<file path="src/rtl/univ_shift_counter_pkg.sv">
// ============================================================================
// Module  : usr_pkg
// Brief   : Mode encodings shared by the universal shift/counter register.
// Revision: 1.0 - initial release
// ============================================================================
`default_nettype none

package usr_pkg;

    localparam int MODE_W = 4;

    typedef enum logic [MODE_W-1:0] {
        MODE_HOLD    = 4'b0000,
        MODE_SHL     = 4'b0001,
        MODE_SHR     = 4'b0010,
        MODE_CLR     = 4'b0011,
        MODE_SET     = 4'b0100,
        MODE_CNT_UP  = 4'b0101,
        MODE_CNT_DN  = 4'b0110,
        MODE_LOAD    = 4'b0111,
        MODE_ROL1    = 4'b1000,
        MODE_ROR1    = 4'b1001,
        MODE_ASR     = 4'b1010,
        MODE_ROL_AMT = 4'b1011,
        MODE_SAT_UP  = 4'b1100,
        MODE_SAT_DN  = 4'b1101,
        MODE_RSV0    = 4'b1110,
        MODE_RSV1    = 4'b1111
    } mode_e;

endpackage

`default_nettype wire

</file>
<file path="src/rtl/univ_shift_counter_if.sv">
// ============================================================================
// Module  : univ_shift_counter_if
// Brief   : Control/data bundle between a driver and the shift/counter register.
// Revision: 1.0 - initial release
// ============================================================================
`default_nettype none

interface univ_shift_counter_if #(
    parameter int WIDTH = 8,
    parameter int AW    = $clog2(WIDTH)
);
    logic             en;
    logic [3:0]       A;
    logic [WIDTH-1:0] D;
    logic             RSI;
    logic             LSI;
    logic [AW-1:0]    amt;
    logic [WIDTH-1:0] Q;
    logic             SO;
    logic             CO;

    modport master (
        output en, A, D, RSI, LSI, amt,
        input  Q, SO, CO
    );

    modport slave (
        input  en, A, D, RSI, LSI, amt,
        output Q, SO, CO
    );
endinterface

`default_nettype wire

</file>
<file path="src/rtl/univ_shift_counter_barrel_rot.sv">
// ============================================================================
// Module  : usr_barrel_rot
// Brief   : Combinational rotate-left by a variable amount, plus departing bit.
// Revision: 1.0 - initial release
// ============================================================================
`default_nettype none

module usr_barrel_rot #(
    parameter int WIDTH = 8,
    parameter int AW    = $clog2(WIDTH)
) (
    input  wire logic [WIDTH-1:0] i_q,
    input  wire logic [AW-1:0]    i_amt,
    output logic      [WIDTH-1:0] o_rot,
    output logic                  o_out_bit
);
    logic [31:0]        w_sh;
    logic [2*WIDTH-1:0] w_dbl;
    logic [WIDTH:0]     w_top;

    assign w_sh  = 32'(i_amt) % 32'(WIDTH);
    assign w_dbl = {i_q, i_q} << w_sh;
    assign o_rot = w_dbl[2*WIDTH-1:WIDTH];

    // Bit WIDTH of the widened shift is the last bit pushed out: Q[WIDTH-sh], or 0 when sh=0
    assign w_top     = {1'b0, i_q} << w_sh;
    assign o_out_bit = w_top[WIDTH];
endmodule

`default_nettype wire

</file>
<file path="src/rtl/univ_shift_counter.sv">
// ============================================================================
// Module  : univ_shift_counter
// Brief   : 16-mode universal shift register / counter with registered SO/CO.
// Revision: 1.0 - initial release
// ============================================================================
`default_nettype none

module univ_shift_counter
    import usr_pkg::*;
#(
    parameter int WIDTH = 8,
    parameter int AW    = $clog2(WIDTH)
) (
    input  wire logic              Clk,
    input  wire logic              reset,
    univ_shift_counter_if.slave    bus
);
    logic [WIDTH-1:0] r_q;
    logic             r_so;
    logic             r_co;
    logic [WIDTH-1:0] w_rot;
    logic             w_rot_out;

    usr_barrel_rot #(
        .WIDTH (WIDTH),
        .AW    (AW)
    ) u_rot (
        .i_q       (r_q),
        .i_amt     (bus.amt),
        .o_rot     (w_rot),
        .o_out_bit (w_rot_out)
    );

    always_ff @(posedge Clk) begin
        if (reset) begin
            r_q  <= '0;
            r_so <= 1'b0;
            r_co <= 1'b0;
        end else begin
            r_co <= 1'b0;
            if (bus.en) begin
                case (bus.A)
                    MODE_SHL: begin
                        r_q  <= {r_q[WIDTH-2:0], bus.RSI};
                        r_so <= r_q[WIDTH-1];
                    end
                    MODE_SHR: begin
                        r_q  <= {bus.LSI, r_q[WIDTH-1:1]};
                        r_so <= r_q[0];
                    end
                    MODE_CLR:  r_q <= '0;
                    MODE_SET:  r_q <= '1;
                    MODE_CNT_UP: begin
                        r_q  <= r_q + WIDTH'(1);
                        r_co <= &r_q;
                    end
                    MODE_CNT_DN: begin
                        r_q  <= r_q - WIDTH'(1);
                        r_co <= ~|r_q;
                    end
                    MODE_LOAD: r_q <= bus.D;
                    MODE_ROL1: begin
                        r_q  <= {r_q[WIDTH-2:0], r_q[WIDTH-1]};
                        r_so <= r_q[WIDTH-1];
                    end
                    MODE_ROR1: begin
                        r_q  <= {r_q[0], r_q[WIDTH-1:1]};
                        r_so <= r_q[0];
                    end
                    MODE_ASR: begin
                        r_q  <= {r_q[WIDTH-1], r_q[WIDTH-1:1]};
                        r_so <= r_q[0];
                    end
                    MODE_ROL_AMT: begin
                        r_q  <= w_rot;
                        r_so <= w_rot_out;
                    end
                    // Saturating counters stop at the rail and never raise CO
                    MODE_SAT_UP: if (r_q != '1) r_q <= r_q + WIDTH'(1);
                    MODE_SAT_DN: if (r_q != '0) r_q <= r_q - WIDTH'(1);
                    default: ;
                endcase
            end
        end
    end

    assign bus.Q  = r_q;
    assign bus.SO = r_so;
    assign bus.CO = r_co;
endmodule

`default_nettype wire

</file>
<file path="src/flat_wrapper.sv">
// flat-port wrapper written by rule: the top's interface ports become plain ports
module univ_shift_counter_flat import usr_pkg::*;
#(
    parameter int WIDTH = 8,
    parameter int AW    = $clog2(WIDTH)
)
  (Clk, reset, bus_en, bus_A, bus_D, bus_RSI, bus_LSI, bus_amt, bus_Q, bus_SO, bus_CO);
  univ_shift_counter_if #(.WIDTH(WIDTH), .AW(AW)) bus_i ();
  input  wire logic Clk;
  input  wire logic reset;
  input wire logic [$bits(bus_i.en)-1:0] bus_en;
  input wire logic [$bits(bus_i.A)-1:0] bus_A;
  input wire logic [$bits(bus_i.D)-1:0] bus_D;
  input wire logic [$bits(bus_i.RSI)-1:0] bus_RSI;
  input wire logic [$bits(bus_i.LSI)-1:0] bus_LSI;
  input wire logic [$bits(bus_i.amt)-1:0] bus_amt;
  output wire logic [$bits(bus_i.Q)-1:0] bus_Q;
  output wire logic [$bits(bus_i.SO)-1:0] bus_SO;
  output wire logic [$bits(bus_i.CO)-1:0] bus_CO;
  assign bus_i.en = bus_en;
  assign bus_i.A = bus_A;
  assign bus_i.D = bus_D;
  assign bus_i.RSI = bus_RSI;
  assign bus_i.LSI = bus_LSI;
  assign bus_i.amt = bus_amt;
  assign bus_Q = bus_i.Q;
  assign bus_SO = bus_i.SO;
  assign bus_CO = bus_i.CO;
  univ_shift_counter #(.WIDTH(WIDTH), .AW(AW)) u_core (.Clk(Clk), .reset(reset), .bus(bus_i));
endmodule
</file>
<file path="config.mk">
export PLATFORM = ihp-sg13g2
export DESIGN_NAME = univ_shift_counter_flat
export DESIGN_NICKNAME = d
export VERILOG_FILES = /design/src/rtl/univ_shift_counter_pkg.sv /design/src/rtl/univ_shift_counter_if.sv /design/src/rtl/univ_shift_counter_barrel_rot.sv /design/src/rtl/univ_shift_counter.sv /design/src/flat_wrapper.sv
export SDC_FILE = /design/constraint.sdc
export NUM_CORES = 1
export LEC_CHECK = 0
export BUFFER_PORTS_ARGS = -buffer_cell sg13g2_buf_2
export CAP_MARGIN = 20
export CORE_MARGIN = 24
export CORE_UTILIZATION = 35
export CTS_BUF_LIST = sg13g2_buf_16
export CTS_CLUSTER_SIZE = 6
export DETAILED_ROUTE_END_ITERATION = 6
export GPL_TIMING_DRIVEN = 0
export PLACE_DENSITY = 0.53
export REMOVE_ABC_BUFFERS = 1
export SLEW_MARGIN = 20
export SYNTH_ARGS = -nofsm -noshare
export SYNTH_HDL_FRONTEND = slang
export SYNTH_SLANG_ARGS = --single-unit
</file>
<file path="constraint.sdc">
create_clock -name Clk -period 1.1 [get_ports Clk]
set_input_delay 0.055 -clock Clk [delete_from_list [all_inputs] [get_ports Clk]]
set_output_delay 0.055 -clock Clk [all_outputs]
set_load 0.05 [all_outputs]
</file>
=== Word level (Yosys, flattened, before mapping) ===
Cells that the tools add are included.

* $add $sub $neg: 2
* Equal/unequal tests: 16
* Shift-type cells: 2
* Multiplexer cells: 5
* Bitwise gates (word level): 2
* Reduce and logical (&&, ||, !) cells: 13

{| class="wikitable"
|+ Operator list
! operator !! count
|-
| $pmux W8 S13 || 1
|-
| $eq A4 B4 Y1 const B || 6
|-
| $eq A4 B3 Y1 const B || 4
|-
| $mux W8 || 2
|-
| $shl A16 B3 Y16 || 1
|-
| $reduce_bool A13 Y1 || 1
|-
| $reduce_bool A12 Y1 || 1
|-
| $shl A8 B3 Y9 || 1
|-
| $add A8 B1 Y8 const B || 1
|-
| $eq A4 B2 Y1 const B || 2
|-
| $ne A8 B8 Y1 const B || 1
|-
| $reduce_and A8 Y1 || 1
|-
| $reduce_bool A8 Y1 || 1
|-
| $reduce_or A8 Y1 || 1
|-
| $sub A8 B1 Y8 const B || 1
|-
| $reduce_and A5 Y1 || 1
|-
| $eq A4 B1 Y1 const B || 1
|-
| $ne A2 B1 Y1 const B || 2
|-
| $reduce_and A4 Y1 || 1
|-
| $reduce_or A2 Y1 || 2
|-
| $pmux W1 S3 || 1
|-
| $reduce_bool A3 Y1 || 1
|-
| $reduce_or A3 Y1 || 1
|-
| $not A1 Y1 || 2
|-
| other kinds (3) || 3
|}

* Flip-flop bits (word level): 10
* Input port bits: 20
* Output and inout bits: 10
* Word-level logic and storage cells: 44

=== Depth between registers and ports, before layout ===
* Word-level depth: 4
* Depth in mapped cells: 9
* Depth with buffers taken out: 6

=== Hierarchy ===
A second synthesis with hierarchy kept.

* Cells, all modules: 207
* Area, all modules: 2913.2 um^2

{| class="wikitable"
|+ Modules (own cells, without submodules)
! module !! times used !! cells each !! area an instance (um^2) !! sequential area each (um^2)
|-
| univ_shift_counter || 1 || 186 || 2338.0 || 489.9
|-
| usr_barrel_rot || 1 || 21 || 575.2 || 0.0
|}

=== Least setup slack after synthesis ===
OpenSTA, ideal clock, no wires.

* Path type: reg-to-reg
* From: register u_core.r_q[2] (netlist: u_core.bus.Q[2])
* To: register u_core.r_q[6] (netlist: u_core.bus.Q[6])
* Library setup time: 0.138 ns
* Arrival time: 1.207 ns
* Required time: 0.962 ns
* Setup slack: -0.246 ns
* Cell stages (with the launch flop): 8
* Path buffers: 1
* Period minus slack after synthesis: 1.346 ns
* Cell sequence: dfrbpq_1 > buf_8 > nand3_1 > nor4_1 > a22oi_1 > xnor2_1 > a21oi_1 > a221oi_1

* Cells in the longest elaborated chain, start to end: 3
* Elaborated cells between the ends (all ways): 11
* Classes of those cells: add/sub: 2; eq/ne: 3; shift: 1; mux: 3; reduce/logical: 2

{| class="wikitable"
|+ Ends and longest elaborated chain
! item !! line !! RTL
|-
| start, declared || univ_shift_counter.sv:18 || <nowiki>logic [WIDTH-1:0] r_q;</nowiki>
|-
| start signal, assigned || univ_shift_counter.sv:44 || <nowiki>r_q <= {r_q[WIDTH-2:0], bus.RSI};</nowiki>
|-
| start signal, assigned || univ_shift_counter.sv:48 || <nowiki>r_q <= {bus.LSI, r_q[WIDTH-1:1]};</nowiki>
|-
| start signal, assigned || univ_shift_counter.sv:54 || <nowiki>r_q <= r_q + WIDTH'(1);</nowiki>
|-
| $sub A8 B1 Y8 (tied with other cells) || univ_shift_counter.sv:58, univ_shift_counter.sv:80 ||
|-
| $mux W8 (tied with other cells) || univ_shift_counter.sv:80 || <nowiki>MODE_SAT_DN: if (r_q != '0) r_q <= r_q - WIDTH'(1);</nowiki>
|-
| $pmux W8 S13 / $reduce_and A4 Y1 (equally long branches) || - ||
|}

Several ways; a longest one is shown, not always the timed one. The select of a mux whose other input is x is not followed.
A chain may end at the register's enable or synchronous reset.

=== Worst setup path in the final report ===
* From: register u_core.r_q[1] (netlist: u_core.bus.Q[1])
* To: register u_core.r_q[5] (netlist: u_core.bus.Q[5])

Same word-level chain as after synthesis.

==> flow_metrics.tcl <==
set metrics [dict create \
    htree_levels 1 \
    cts_root_buf "buf_16" \
    cts_tree "done" \
    syn_to_final_growth_pct 29.6 \
    dieArea_um2 19000 \
    clkPwrFrac 0.300 \
    crit_slowest_cell "dfrbpq_2" \
    fin_area_um2 3660 \
    dp_cells 268 \
    power_mw 1.71 \
    critical_path_class "register to register" \
    netlist_area_um2 2830 \
    swShare 0.287 \
    tightest_slew_ps 230 \
    intPower_mw 1.22 \
    final_util 0.469 \
    nFillCells 511 \
    grt_util_all_layers 0.0593 \
    seqPwrFrac 0.323 \
    violations "negative setup slack" \
    worstPathCellList "buf_8 > nand3_1 > buf_1 > or3_1 > o21ai_1 > a21o_2 > a21oi_1 > a221oi_1" \
    fin_crit_sh 1.16 \
    p_leak_nw 277 \
    via_per_inst 6.59 \
    skew_ps 1.83 \
    yosysTopAreaCell "dfrbpq_1" \
    synth_warnings 1 \
    syn_inst 227 \
    synth_top_area_frac 0.173 \
    final-hold-violation-count 0 \
    clk_latency_ps 120 \
    dr_wl_metal4_um 385 \
    fp.dieH_um 138 \
    antenna_found_initial 0 \
    drive_gt1_frac 0.290 \
    powerDensity_nw_per_um2 468 \
    finalSetupViolations 9 \
    holdWs_ps 97.6 \
    io-pin-count 30 \
    switchingPower_uw 492 \
    synthDistinctLibCells 34 \
    metal2_length_um 4090 \
    row_count 23 \
    synthTopCellsByArea "dfrbpq_1 17%, mux2_1 9.6%, a221oi_1 6.7%, o21ai_1 5.8%, a22oi_1 5.4%" \
    seq_area_frac_synth 0.173 \
    path_clk_slew_ps 20 \
    fin_crit_ps 1280 \
    portBuffers 29 \
    status "complete, but fails checks" \
    tap_cells 0 \
    dpl_cell_area_um2 3070 \
    timing.critical_path.buf_inv 2 \
    antenna_left 0 \
    start_util 0.362 \
    cp-end-kind "register" \
    cp_max_fo 5 \
    routabilityCongestion 0.516 \
    metal3_length_um 3880 \
    diodes 0 \
    hpwl_um 6220 \
    cap_violations 0 \
    fin_tns_setup_ps -1340 \
    drt_wl_total_um 8390 \
    grt_remaining_overflow 0 \
    rsz0062_at_grt "yes" \
    cp_slowest_stage_delay_ps 190 \
    max_freq_mhz 781 \
    die_w_um 138 \
    grt_pass1_vias 1969 \
    vias 1911 \
    ir_drop_mv 3.40 \
    numCtsBuffers 3 \
    ys_ff_latch 10 \
    min-delay-path-class "input pin to register" \
    drtIter0Drc 151 \
    stdcell_count 290 \
    fin_ws_ps -180 \
    path_delay_family "compound AO/OA/AOI/OAI gates" \
    required_ps 1070 \
    cp.arrival_ps 1250 \
    cts_sinks 10 \
    synthFlopType "dfrbpq_1" \
    firstDrtPassIters 4 \
    relSlewSlack 0.908 \
    drc 0 \
    clk_path_buf_depth 2 \
    startpoint_type "register" \
    post-place-ws_ps -489 \
    grt_pass1_wl_um 13000 \
    grt_start_max_net_pins 9 \
    power_frac_comb 0.377 \
    drv_fanout 0 \
    fp.coreArea_um2 7800 \
    slew_viol_final 0 \
    route.detailed.wl_per_inst_um 28.9 \
    routed.top_layer "Metal5" \
    layout.nets 312 \
    avgSynthCellArea_um2 12.5 \
]
## what timing repair did
action | 4_1_cts | 5_1_grt
endpoints found under the setup margin | 10 | 10
endpoints found under the hold margin | 0 | 0
gates resized for setup | 57 | 8
pin swaps | 21 | 11
gates cloned | 0 | 0
setup buffers | 20 | 2
hold buffers | 0 | 0
## power by group through the flow
stage	sequential, mW	clock (mW)	combinational (mW)
detailed placement	0.545	0	0.528
global route	0.555	0.538	0.701
finish	0.552	0.514	0.646
global placement	0.595	0	0.452
CTS	0.553	0.522	0.620
floorplan	0.610	0	0.276
## registers in the layout, summed over array words and instances (netlist names)
name and flops:
u_core.bus.CO 1, u_core.bus.SO 1, u_core.bus.Q 8
## path summary, 6_finish.rpt
path,start,endpoint,slack [ps],cells after the start
setup / recovery,u_core.bus.Q[1]$_SDFFE_PP0P_,u_core.bus.Q[5]$_SDFFE_PP0P_,-180,8
hold / removal,reset,u_core.bus.Q[6]$_SDFFE_PP0P_,100,2
setup reg to reg,u_core.bus.Q[1]$_SDFFE_PP0P_,u_core.bus.Q[5]$_SDFFE_PP0P_,-180,8
hold reg to reg,u_core.bus.SO$_SDFFE_PP0P_,u_core.bus.SO$_SDFFE_PP0P_,380,2
## cells in the final DEF (no fill, tap or decap), types with 13 or more instances in the layout
cell,count
a21oi_1,14
mux2_1,15
nand2_1,15
inv_1,15
buf_1,20
a221oi_1,13
a22oi_1,14
buf_2,40
o21ai_1,18
nor2_1,13
## metal layers
metal   GRT usage  vias up
Metal1          -      945
Metal2      0.144      889
Metal3     0.0975       74
Metal4   0.000479        3
Metal5          0        -
## final cells by class
cell class / count / area, µm² / area share
multi-input cells: 179 / 2090 / 0.570
tie cells: 10 / 72.6 / 0.0198
clock buffers: 3 / 136 / 0.0371
repair buffers: 72 / 773 / 0.211
inverters: 16 / 88.9 / 0.0243
flip-flops and latches: 10 / 504 / 0.138
## synth_stat cells, types with 5 or more instances
| cell | count |
|---|---|
| a21o_1 | 5 |
| a21oi_1 | 16 |
| a221oi_1 | 13 |
| a22oi_1 | 14 |
| buf_1 | 5 |
| buf_2 | 9 |
| dfrbpq_1 | 10 |
| inv_1 | 16 |
| mux2_1 | 15 |
| nand2_1 | 15 |
| nand2b_1 | 7 |
| nand3_1 | 8 |
| nor2_1 | 13 |
| nor2b_1 | 7 |
| nor3_1 | 11 |
| nor4_1 | 6 |
| o21ai_1 | 18 |
| xnor2_1 | 6 |
## logic make-up after synthesis
family | synth area share
xor+xnor | 0.0411
other cells | 0.00257
mux | 0.130
flops | 0.173
compound gates | 0.262
buf+inv | 0.121
simple gates | 0.269
Power figures use the tool's default switching activity.
